[config.mk]
export PLATFORM = ihp-sg13g2
export DESIGN_NAME = deser_word_aligner
export DESIGN_NICKNAME = d
export VERILOG_FILES = /design/src/rtl/deser_word_aligner.sv
export SDC_FILE = /design/constraint.sdc
export NUM_CORES = 1
export LEC_CHECK = 0
export ABC_CLOCK_PERIOD_IN_PS = 1100
export BUFFER_PORTS_ARGS = -buffer_cell sg13g2_buf_2
export CAP_MARGIN = 10
export CORE_ASPECT_RATIO = 0.8
export CORE_MARGIN = 20
export CORE_UTILIZATION = 30
export CTS_CLUSTER_SIZE = 7
export DETAILED_ROUTE_END_ITERATION = 10
export GPL_TIMING_DRIVEN = 0
export PLACE_DENSITY = 0.44
export SYNTH_ARGS = -nofsm -noshare
export SYNTH_HDL_FRONTEND = slang
export SYNTH_SLANG_ARGS = --single-unit
[constraint.sdc]
create_clock -name ref_clk -period 1.1 [get_ports ref_clk]
set_input_delay 0.165 -clock ref_clk [delete_from_list [all_inputs] [get_ports ref_clk]]
set_output_delay 0.165 -clock ref_clk [all_outputs]
set_load 0.005 [all_outputs]
[src/rtl/deser_word_aligner.sv]
// rtl/deser_word_aligner.sv - sync-word hunter and WIDTH-bit framer for the recovered serial stream
// Optional macro DESER_POLARITY_DETECT_EN: lock on an inverted sync word and un-invert the payload.
module deser_word_aligner #(
  parameter int               WIDTH        = 8,
  parameter logic [WIDTH-1:0] SYNC_PATTERN = WIDTH'(8'hBC),
  parameter int               FRAME_WORDS  = 4,
  parameter int               LOSS_THRESH  = 3
) (
  input  logic             ref_clk,
  input  logic             rst_n,
  input  logic             bit_in,
  input  logic             bit_valid,
  output logic [WIDTH-1:0] m_axis_tdata,
  output logic             m_axis_tvalid,
  input  logic             m_axis_tready,
  output logic             m_axis_tlast,
  output logic             locked,
  output logic             overflow
`ifdef DESER_POLARITY_DETECT_EN
  ,
  output logic             rx_inverted
`endif
);

  localparam int FW = $clog2(WIDTH + 1);
  localparam int BW = $clog2(WIDTH);
  localparam int WW = $clog2(FRAME_WORDS + 1);
  localparam int MW = $clog2(LOSS_THRESH + 1);

  localparam logic [FW-1:0] FILL_MAX  = FW'(WIDTH);
  localparam logic [FW-1:0] FILL_LOCK = FW'(WIDTH - 1);
  localparam logic [BW-1:0] BIT_LAST  = BW'(WIDTH - 1);
  localparam logic [WW-1:0] SYNC_SLOT = WW'(FRAME_WORDS);
  localparam logic [WW-1:0] LAST_WORD = WW'(FRAME_WORDS - 1);
  localparam logic [MW-1:0] MISS_MAX  = MW'(LOSS_THRESH);

  typedef enum logic [0:0] {
    ST_HUNT   = 1'b0,
    ST_LOCKED = 1'b1
  } state_t;

  state_t           state, state_n;
  logic [WIDTH-1:0] sr, sr_n, sr_next;
  logic [FW-1:0]    fill, fill_n;
  logic [BW-1:0]    bit_cnt, bit_cnt_n;
  logic [WW-1:0]    word_cnt, word_cnt_n;
  logic [MW-1:0]    miss_cnt, miss_cnt_n;
  logic             new_word;
  logic [WIDTH-1:0] new_data;
  logic             new_last;
  logic [WIDTH-1:0] sync_expect;

`ifdef DESER_POLARITY_DETECT_EN
  logic pol, pol_n;
  assign rx_inverted = pol;
  assign sync_expect = pol ? ~SYNC_PATTERN : SYNC_PATTERN;
`else
  assign sync_expect = SYNC_PATTERN;
`endif

  always_comb begin
    sr_next    = {sr[WIDTH-2:0], bit_in};
    state_n    = state;
    sr_n       = sr;
    fill_n     = fill;
    bit_cnt_n  = bit_cnt;
    word_cnt_n = word_cnt;
    miss_cnt_n = miss_cnt;
    new_word   = 1'b0;
    new_last   = (word_cnt == LAST_WORD);
`ifdef DESER_POLARITY_DETECT_EN
    pol_n      = pol;
    new_data   = pol ? ~sr_next : sr_next;
`else
    new_data   = sr_next;
`endif
    if (bit_valid) begin
      sr_n = sr_next;
      case (state)
        ST_HUNT: begin
          fill_n = (fill == FILL_MAX) ? FILL_MAX : fill + 1'b1;
          if (fill >= FILL_LOCK && sr_next == SYNC_PATTERN) begin
            state_n    = ST_LOCKED;
            bit_cnt_n  = '0;
            word_cnt_n = '0;
            miss_cnt_n = '0;
`ifdef DESER_POLARITY_DETECT_EN
            pol_n      = 1'b0;
          end else if (fill >= FILL_LOCK && sr_next == ~SYNC_PATTERN) begin
            state_n    = ST_LOCKED;
            bit_cnt_n  = '0;
            word_cnt_n = '0;
            miss_cnt_n = '0;
            pol_n      = 1'b1;
`endif
          end
        end
        default: begin
          if (bit_cnt == BIT_LAST) begin
            bit_cnt_n = '0;
            if (word_cnt != SYNC_SLOT) begin
              new_word   = 1'b1;
              word_cnt_n = word_cnt + 1'b1;
            end else begin
              word_cnt_n = '0;
              if (sr_next == sync_expect) begin
                miss_cnt_n = '0;
              end else if (miss_cnt + 1'b1 == MISS_MAX) begin
                // Window already holds WIDTH valid bits, so hunting resumes on the very next bit.
                state_n    = ST_HUNT;
                fill_n     = FILL_MAX;
                miss_cnt_n = '0;
              end else begin
                miss_cnt_n = miss_cnt + 1'b1;
              end
            end
          end else begin
            bit_cnt_n = bit_cnt + 1'b1;
          end
        end
      endcase
    end
  end

  always_ff @(posedge ref_clk) begin
    if (!rst_n) begin
      state         <= ST_HUNT;
      sr            <= '0;
      fill          <= '0;
      bit_cnt       <= '0;
      word_cnt      <= '0;
      miss_cnt      <= '0;
      m_axis_tvalid <= 1'b0;
      m_axis_tdata  <= '0;
      m_axis_tlast  <= 1'b0;
      locked        <= 1'b0;
      overflow      <= 1'b0;
`ifdef DESER_POLARITY_DETECT_EN
      pol           <= 1'b0;
`endif
    end else begin
      state    <= state_n;
      sr       <= sr_n;
      fill     <= fill_n;
      bit_cnt  <= bit_cnt_n;
      word_cnt <= word_cnt_n;
      miss_cnt <= miss_cnt_n;
      locked   <= (state_n == ST_LOCKED);
      overflow <= 1'b0;
`ifdef DESER_POLARITY_DETECT_EN
      pol      <= pol_n;
`endif
      // A blocked holding register keeps its word; the newcomer is the one lost.
      if (new_word) begin
        if (m_axis_tvalid && !m_axis_tready) begin
          overflow <= 1'b1;
        end else begin
          m_axis_tvalid <= 1'b1;
          m_axis_tdata  <= new_data;
          m_axis_tlast  <= new_last;
        end
      end else if (m_axis_tvalid && m_axis_tready) begin
        m_axis_tvalid <= 1'b0;
      end
    end
  end

endmodule

==> results of run 1 <==
==> metrics by stage <==
stage                     hold WS [ns]  total power [mW]  TNS (ns)  setup slack, ns  cells
final                            0.140              2.22         0           0.0660    276
after global routing             0.130              2.31  -0.00263         -0.00263    276
after CTS                        0.134              2.24         0         0.000901    268
after detailed placement         0.312              1.64     -3.24           -0.236    255
after global placement           0.307              1.64   -0.0696          -0.0235    243
after floorplan                  0.275              1.61         0            0.141    227
==> area by class of cell <==
type	count	area [um2]	share of cell area
buffer	12	140	0.0356
clock buffer	9	131	0.0333
clock inverter	1	5.44	0.00139
inverter	7	38.1	0.00970
multi-input combinational	146	1520	0.386
sequential	31	1530	0.389
tie	31	225	0.0573
timing repair buffer	39	345	0.0878
==> power breakdown <==
group / internal [mW] / total [mW] / switching, mW
logic: 0.0295 / 0.0843 / 0.0548
registers: 1.54 / 1.54 / 0.00785
clock network: 0.302 / 0.591 / 0.289
==> path summary, 6_finish.rpt <==
| path | to | cells past startpoint | startpoint |
|---|---|---|---|
| worst min register to register | sr[6] | 2 | sr[6] |
| worst max register to register | m_axis_tdata[5] | 6 | bit_cnt[1] |
| worst min-delay path | sr[0] | 3 | bit_in |
| worst max-delay path | m_axis_tdata[5] | 6 | bit_cnt[1] |
==> worst max-delay path, cell delays in order (launching register included) <==
cell	delay, ns
dfrbpq_2	0.22
and3_2	0.16
nand2_2	0.08
nor3_2	0.12
buf_8	0.10
buf_8	0.08
mux2_1	0.15
==> synth_stat cells (all sizes together) <==
| master | instances |
|---|---|
| a21o | 2 |
| a21oi | 15 |
| a221oi | 4 |
| a22oi | 2 |
| and2 | 24 |
| and3 | 4 |
| buf | 12 |
| dfrbpq | 31 |
| inv | 7 |
| mux2 | 12 |
| nand2 | 22 |
| nand2b | 6 |
| nand3 | 7 |
| nand3b | 3 |
| nand4 | 5 |
| nor2 | 6 |
| nor2b | 8 |
| nor3 | 6 |
| nor4 | 5 |
| o21ai | 13 |
| or4 | 1 |
| tiehi | 1 |
| xnor2 | 1 |
==> per-layer routing <==
layer   vias up  GRT usage
Metal3       21     0.0807
Metal2      683     0.0956
Metal1      838          -
Metal4        0          0
Metal5        -          0
==> kinds of logic (layout without fill, tap and decap cells) <==
logic type,count (synthesis),count (layout)
AOI/OAI and AO/OA,36,36
other,1,31
muxes,12,12
and+or+nand+nor,97,97
xor gates and xnor gates,1,1
DFF,31,31
buffers and inverters,19,68
==> timing repair <==
action,CTS,global route
gates resized for setup,8,6
setup endpoints to repair,18,18
setup buffers,3,8
pin swaps,3,10
==> state kept, by name, indices dropped and copies added, names as in the netlist <==
register and flops:
fill 4, bit_cnt 3, m_axis_tvalid 1, state 1, m_axis_tlast 1, m_axis_tdata 8
overflow 1, sr 7, miss_cnt 2, word_cnt 3
==> flow_metrics.tcl, run 1 <==
set metrics [dict create \
    status "finished, final reports clean" \
    cts_root_buf "buf_4" \
    clockBufferDepth 2 \
    synthMuxAreaShare 0.0684 \
    fillers 666 \
    cp-end-kind "register" \
    drv_cap 0 \
    grt_max_degree 9 \
    routedWlPerCell_um 22.4 \
    fmax_ghz 0.967 \
    path_max_fanout 8 \
    final_common_cell "tiehi" \
    tap_cells 0 \
    rrSetupSlack_ns 0.07 \
    cts.sinks 31 \
    drv_slew 0 \
    fin_crit_ns 1.03 \
    path_clk_slew_ns 0.04 \
    synth_top_cell_by_area "dfrbpq_1" \
    area_delta_synth_final_pct 22.3 \
    route.metal4.wl_um 124 \
    ant_nets 0 \
    first_global_vias 1598 \
    seq_area_frac_synth 0.473 \
    antenna_cells 0 \
    fin_util 0.392 \
    ys_top_cells_by_area "dfrbpq_1, and2_1, mux2_1" \
    leakagePower_nw 389 \
    yosysWarnings 1 \
    synth_xor_area_frac 0.00452 \
    slew_headroom 0.921 \
    wl_metal3_mm 3.06 \
    synth_simple_gate_area_frac 0.285 \
    hold_viol 0 \
    grt_overflow 0 \
    setup_viol 0 \
    hold_path_class "in -> reg" \
    fin_skew_ns 0.00721 \
    ctsHoldBuffers 0 \
    wl_metal2_mm 3.00 \
    tritoncts "built" \
    ioPinCount 17 \
    worst_slew_pin_slew_ns 0.197 \
    period_share 0.940 \
    synthCells 197 \
    drtIter0Drc 103 \
    htreeDepth 3 \
    dp_hpwl_mm 4.54 \
    initial_core_util 0.321 \
    portBuffers 16 \
    cts_made_buffers 9 \
    ir_drop_v 0.00474 \
    finalInstanceArea_um2 3930 \
    drt_wl_total_mm 6.18 \
    synth_compound_area_frac 0.112 \
    powerDensity_nw_per_um2 565 \
    fin_nets 282 \
    clkLatencyLatePin_ns 0.23 \
    worst_setup_path_start_kind "register" \
    worstPathArrival_ns 1.14 \
    fp-row-count 23 \
    vias 1542 \
    via_per_inst 5.59 \
    worstPathRequired_ns 1.20 \
    grt_pass1_wl_mm 9.86 \
    fp.dieH_um 133 \
    highest_layer "Metal4" \
    syn_area_um2 3210 \
    dieArea_um2 20600 \
    synth_top_cell_area_share 0.473 \
    antenna_found_initial 0 \
    place_area_um2 3660 \
    core_um2 10000 \
    drive_gt1_frac 0.181 \
    drv_fanout 0 \
    synth-seq-cells 31 \
    syn_area_per_cell_um2 16.3 \
    drc 0 \
    firstDrtPassIters 4 \
    place_congestion 0.453 \
    synth_comb_area_leader "simple AND/OR/NAND/NOR gates" \
    final_cell_mix "tiehi, dfrbpq_1, buf_1, and2_1" \
    critPathKind "reg -> reg" \
    fp.dieW_um 156 \
    grtUsageTotal 0.0437 \
    ys_types 29 \
]
Power figures use the tool's default switching activity.
==> run 2, diff against run 1 <==
CORE_ASPECT_RATIO = default   (was 0.8)
SLEW_MARGIN = 20   (was default)
==> run 2 against run 1 <==
Compared with the run above: non-clock buffer count rose by 6; routed wire length fell by 2.2%; largest power group unchanged; critical endpoint is now miss_cnt[0]; final area increased by 1.5%.
==> flow_metrics.tcl, run 2 (synthesis results as in run 1) <==
set metrics [dict create \
    drive_gt1_frac 0.195 \
    antenna_cells 0 \
    grt_pass1_wl_mm 9.44 \
    tap_cells 0 \
    p_sw_mw 0.347 \
    path_max_fanout 8 \
    portBuffers 16 \
    cts_made_buffers 9 \
    tritoncts "built" \
    drv_fanout 0 \
    placedCellCount 255 \
    drv_slew 0 \
    fp.dieH_um 143 \
    p_seq_frac 0.697 \
    via_per_inst 5.41 \
    hold_path_class "in -> reg" \
    dieArea_um2 20600 \
    fp.dieW_um 143 \
    place_congestion 0.453 \
    clockBufferDepth 2 \
    drv_cap 0 \
    cts.sinks 31 \
    ioPinCount 17 \
    setup_viol 0 \
    path_clk_slew_ns 0.04 \
    drt_wl_total_mm 6.05 \
    area_delta_synth_final_pct 24.2 \
    p_sw_frac 0.157 \
    vias 1527 \
    p_int_mw 1.87 \
    route.metal4.wl_um 65 \
    final_cell_mix "tiehi, buf_1, and2_1" \
    antenna_found_initial 0 \
    grt_overflow 0 \
    initial_core_util 0.317 \
    fin_crit_ns 1.06 \
    grt_setup_unrepaired "false" \
    p_total_mw 2.21 \
    largest_reg_flops 8 \
    reg_top3 "m_axis_tdata x8, sr x7, fill x4" \
    drc 0 \
    routedWlPerCell_um 21.5 \
    worstPathRequired_ns 1.19 \
    worst_slew_pin_slew_ns 0.199 \
    drtIter0Drc 58 \
    ctsHoldBuffers 0 \
    slew_headroom 0.920 \
    clkLatencyLatePin_ns 0.23 \
    wl_metal3_mm 2.86 \
    period_share 0.960 \
    fmax_ghz 0.947 \
    grt_max_degree 9 \
    cts_root_buf "buf_4" \
    p_clk_frac 0.265 \
    core_um2 10100 \
    ant_nets 0 \
    leakagePower_nw 395 \
    fin_nets 288 \
    wl_metal2_mm 3.13 \
    powerDensity_nw_per_um2 555 \
    top_register "m_axis_tdata" \
    final_common_cell "tiehi" \
    fp-row-count 26 \
    status "finished, final reports clean" \
    cp-end-kind "register" \
    tns_ns 0 \
    critPathKind "in -> reg" \
    fin_skew_ns 0.00819 \
    ir_drop_v 0.00255 \
    worstPathArrival_ns 1.15 \
    firstDrtPassIters 4 \
    worst_setup_path_start_kind "input port" \
    dp_hpwl_mm 4.43 \
    final_cells 282 \
    first_global_vias 1574 \
    grtUsageTotal 0.0432 \
    fin_hold_ws_ns 0.145 \
    combinationalPowerShare 0.037 \
    htreeDepth 3 \
    hold_viol 0 \
]
## run 2: path summary, 6_finish.rpt
path | start | to | slack (ns) | depth (start not counted)
max | bit_valid | miss_cnt[0] | 0.04 | 7
min | rst_n | overflow | 0.14 | 3
max reg2reg | word_cnt[1] | fill[3] | 0.08 | 5
min reg2reg | m_axis_tvalid | overflow | 0.31 | 2
## run 2: cell type report
| class | count | area (um2) |
|---|---|---|
| Tie cell | 31 | 225 |
| Clock buffer | 9 | 131 |
| Multi-Input combinational cell | 146 | 1520 |
| Timing Repair Buffer | 45 | 396 |
| Clock inverter | 1 | 5.44 |
| Fill cell | 668 | 6150 |
| Sequential cell | 31 | 1540 |
| Buffer | 12 | 140 |
| Inverter | 7 | 38.1 |
## run 2: power by group through the flow
stage,Combinational [mW],Clock (mW),Sequential (mW)
CTS,0.0818,0.617,1.54
detailed placement,0.0815,0,1.56
finish,0.0823,0.588,1.54
floorplan,0.0538,0,1.56
global route,0.0951,0.676,1.54
global placement,0.0764,0,1.56
## run 2: metal layers
metal | up-vias | global-route usage | share of wire
Metal2 | 667 | 0.0972 | 0.52
Metal4 | 0 | 0 | 0.011
Metal1 | 849 | - | -
Metal5 | - | 0 | 0
Metal3 | 11 | 0.0776 | 0.47
## run 2: per-stage QoR
stage          utilization  cell area (um2)  worst slack, ns
2_1_floorplan            -             3430            0.141
3_3_place_gp         0.352             3570          -0.0324
3_5_place_dp         0.361             3660           -0.230
4_1_cts              0.380             3860          0.00216
5_1_grt              0.393             3990          0.00163
6_report             0.393             3990           0.0442
## run 2: critical path, cell delays in order
cell and delay, ns:
buf_2 0.07, buf_8 0.07, buf_1 0.16, nand2_1 0.23, nor4_2 0.25, nand4_1 0.15, o21ai_1 0.06
## run 2: what timing repair did
item / in CTS / in global routing
resized for setup: 7 / 14
pin swaps: 4 / 9
gates cloned: 0 / 0
endpoints found under the hold margin: 0 / 0
setup buffers: 5 / 12
endpoints found under the setup margin: 17 / 18
==> run 3, diff against run 2 <==
PLACE_DENSITY = 0.52   (was 0.44)
==> run 3 against run 2 <==
Compared with the run above: critical path depth fell by 1; combinational power barely moved; power fell by 0.24%; die area did not move; first-iteration DRC count rose by 47%; critical path type is now reg -> reg; critical endpoint is now m_axis_tdata[7]; largest power group unchanged; highest routed layer is now Metal5.
==> flow_metrics.tcl, run 3 (synthesis results as in run 1) <==
set metrics [dict create \
    hold_viol 0 \
    drtIter0Drc 85 \
    top_register "m_axis_tdata" \
    tap_cells 0 \
    grt_pass1_wl_mm 9.63 \
    finalInstanceArea_um2 3920 \
    cts.sinks 31 \
    layout_setup_ws_ns 0.0528 \
    p_total_mw 2.21 \
    via_per_inst 5.53 \
    ant_nets 0 \
    slowest_delay_ns 0.21 \
    busiest_layer "Metal2" \
    antenna_cells 0 \
    r2r-end "m_axis_tdata[7]" \
    cp_slowest_cell "dfrbpq_2" \
    fp-row-count 26 \
    fin_crit_ns 1.05 \
    cpMostUsedCell "buf_8" \
    route.metal4.wl_um 115 \
    grt_setup_unrepaired "true" \
    worst_setup_path_start_kind "register" \
    worstPathRequired_ns 1.20 \
    slew_headroom 0.920 \
    hold_path_class "in -> reg" \
    final_cell_mix "tiehi, dfrbpq_1, and2_1" \
    first_global_vias 1625 \
    dp_hpwl_mm 4.29 \
    path_clk_slew_ns 0.04 \
    grt_overflow 0 \
    drv_slew 0 \
    gr-usage-metal3 0.0702 \
    powerDensity_nw_per_um2 564 \
    cp-endpoint "m_axis_tdata[7]" \
    cp-end-kind "register" \
    drt_wl_total_mm 5.99 \
    path_max_fanout 8 \
    drv_cap 0 \
    firstDrtPassIters 4 \
    core_um2 10100 \
    htreeDepth 3 \
    timing.rr.start "bit_cnt[1]" \
    period_share 0.952 \
    wl_metal3_mm 2.60 \
    largest_reg_flops 8 \
    place_congestion 0.453 \
    leakagePower_nw 399 \
    clkLatencyLatePin_ns 0.23 \
    area_delta_synth_final_pct 22.0 \
    drc 0 \
    routedWlPerCell_um 21.9 \
    fin_nets 279 \
    drive_gt1_frac 0.190 \
    final_common_cell "tiehi" \
    worst_slew_pin_slew_ns 0.200 \
    rrSetupSlack_ns 0.05 \
    ctsHoldBuffers 0 \
    r2r_cells 6 \
    clockBufferDepth 2 \
    placedCellCount 255 \
    fp.dieH_um 143 \
    grt_max_degree 9 \
    fp.dieW_um 143 \
    vias 1511 \
    reg_top3 "m_axis_tdata x8, sr x7, fill x4" \
    critPathKind "reg -> reg" \
    fmax_ghz 0.955 \
    cts_made_buffers 9 \
    antenna_found_initial 0 \
    preCtsSetupSlack_ns -0.227 \
    final_cells 273 \
    grtUsageTotal 0.0432 \
    crit_chain "and3_2, nand2_2, nor3_2, buf_8, buf_8, mux2_1" \
    tritoncts "built" \
    cp-startpoint "bit_cnt[1]" \
    ioPinCount 17 \
    drv_fanout 0 \
    cts_root_buf "buf_4" \
    use_metal2 0.107 \
    wl_metal2_mm 3.25 \
    dieArea_um2 20600 \
    setup_viol 0 \
    ir_drop_v 0.00615 \
    worstPathArrival_ns 1.15 \
    portBuffers 16 \
    place_area_um2 3660 \
    status "finished, final reports clean" \
    metal4_usage 0 \
    fin_hold_ws_ns 0.146 \
    initial_core_util 0.317 \
    fin_skew_ns 0.00729 \
]
[run 3: metal layers]
metal	vias up	part of all wire
Metal1	835	-
Metal2	649	0.54
Metal3	25	0.43
Metal4	2	0.019
Metal5	-	0.0033
[run 3: repair_timing]
item	4_1_cts	5_1_grt
gates resized for setup	10	7
endpoints found under the hold margin	0	0
setup buffers	2	6
setup endpoints to repair	18	18
pin swaps	2	4
[run 3: metrics by stage]
step,util,TNS (ns)
2_1_floorplan,-,0
3_3_place_gp,0.352,-0.0495
3_5_place_dp,0.361,-2.90
4_1_cts,0.378,0
5_1_grt,0.386,-0.00837
6_report,0.386,0
[run 3: area by class of cell]
type	instances	area (um2)
multi-input combinational	146	1520
sequential	31	1530
fill	667	6230
clock buffer	9	131
tie	31	225
timing repair buffer	36	330
buffer	12	140
clock inverter	1	5.44
inverter	7	38.1
[run 3: report_power, final]
group	switching (mW)	internal, mW
logic	0.0538	0.0286
clock network	0.281	0.301
registers	0.00806	1.54
[run 3: worst max-delay path: cells and delay by family (launching register included)]
kind	cells	cell delay, ns
buf+inv	2	0.18
flops	1	0.21
mux	1	0.15
simple gates	3	0.39
[run 3: worst min path at each step]
stage,from,endpoint,slack [ns],cells past startpoint
CTS,bit_in,sr[0],0.13,3
global placement,m_axis_tvalid,overflow,0.31,2
global route,rst_n,overflow,0.14,3
detailed placement,miss_cnt[0],miss_cnt[1],0.31,2
floorplan,bit_in,sr[0],0.27,2
finish,bit_in,sr[0],0.15,3
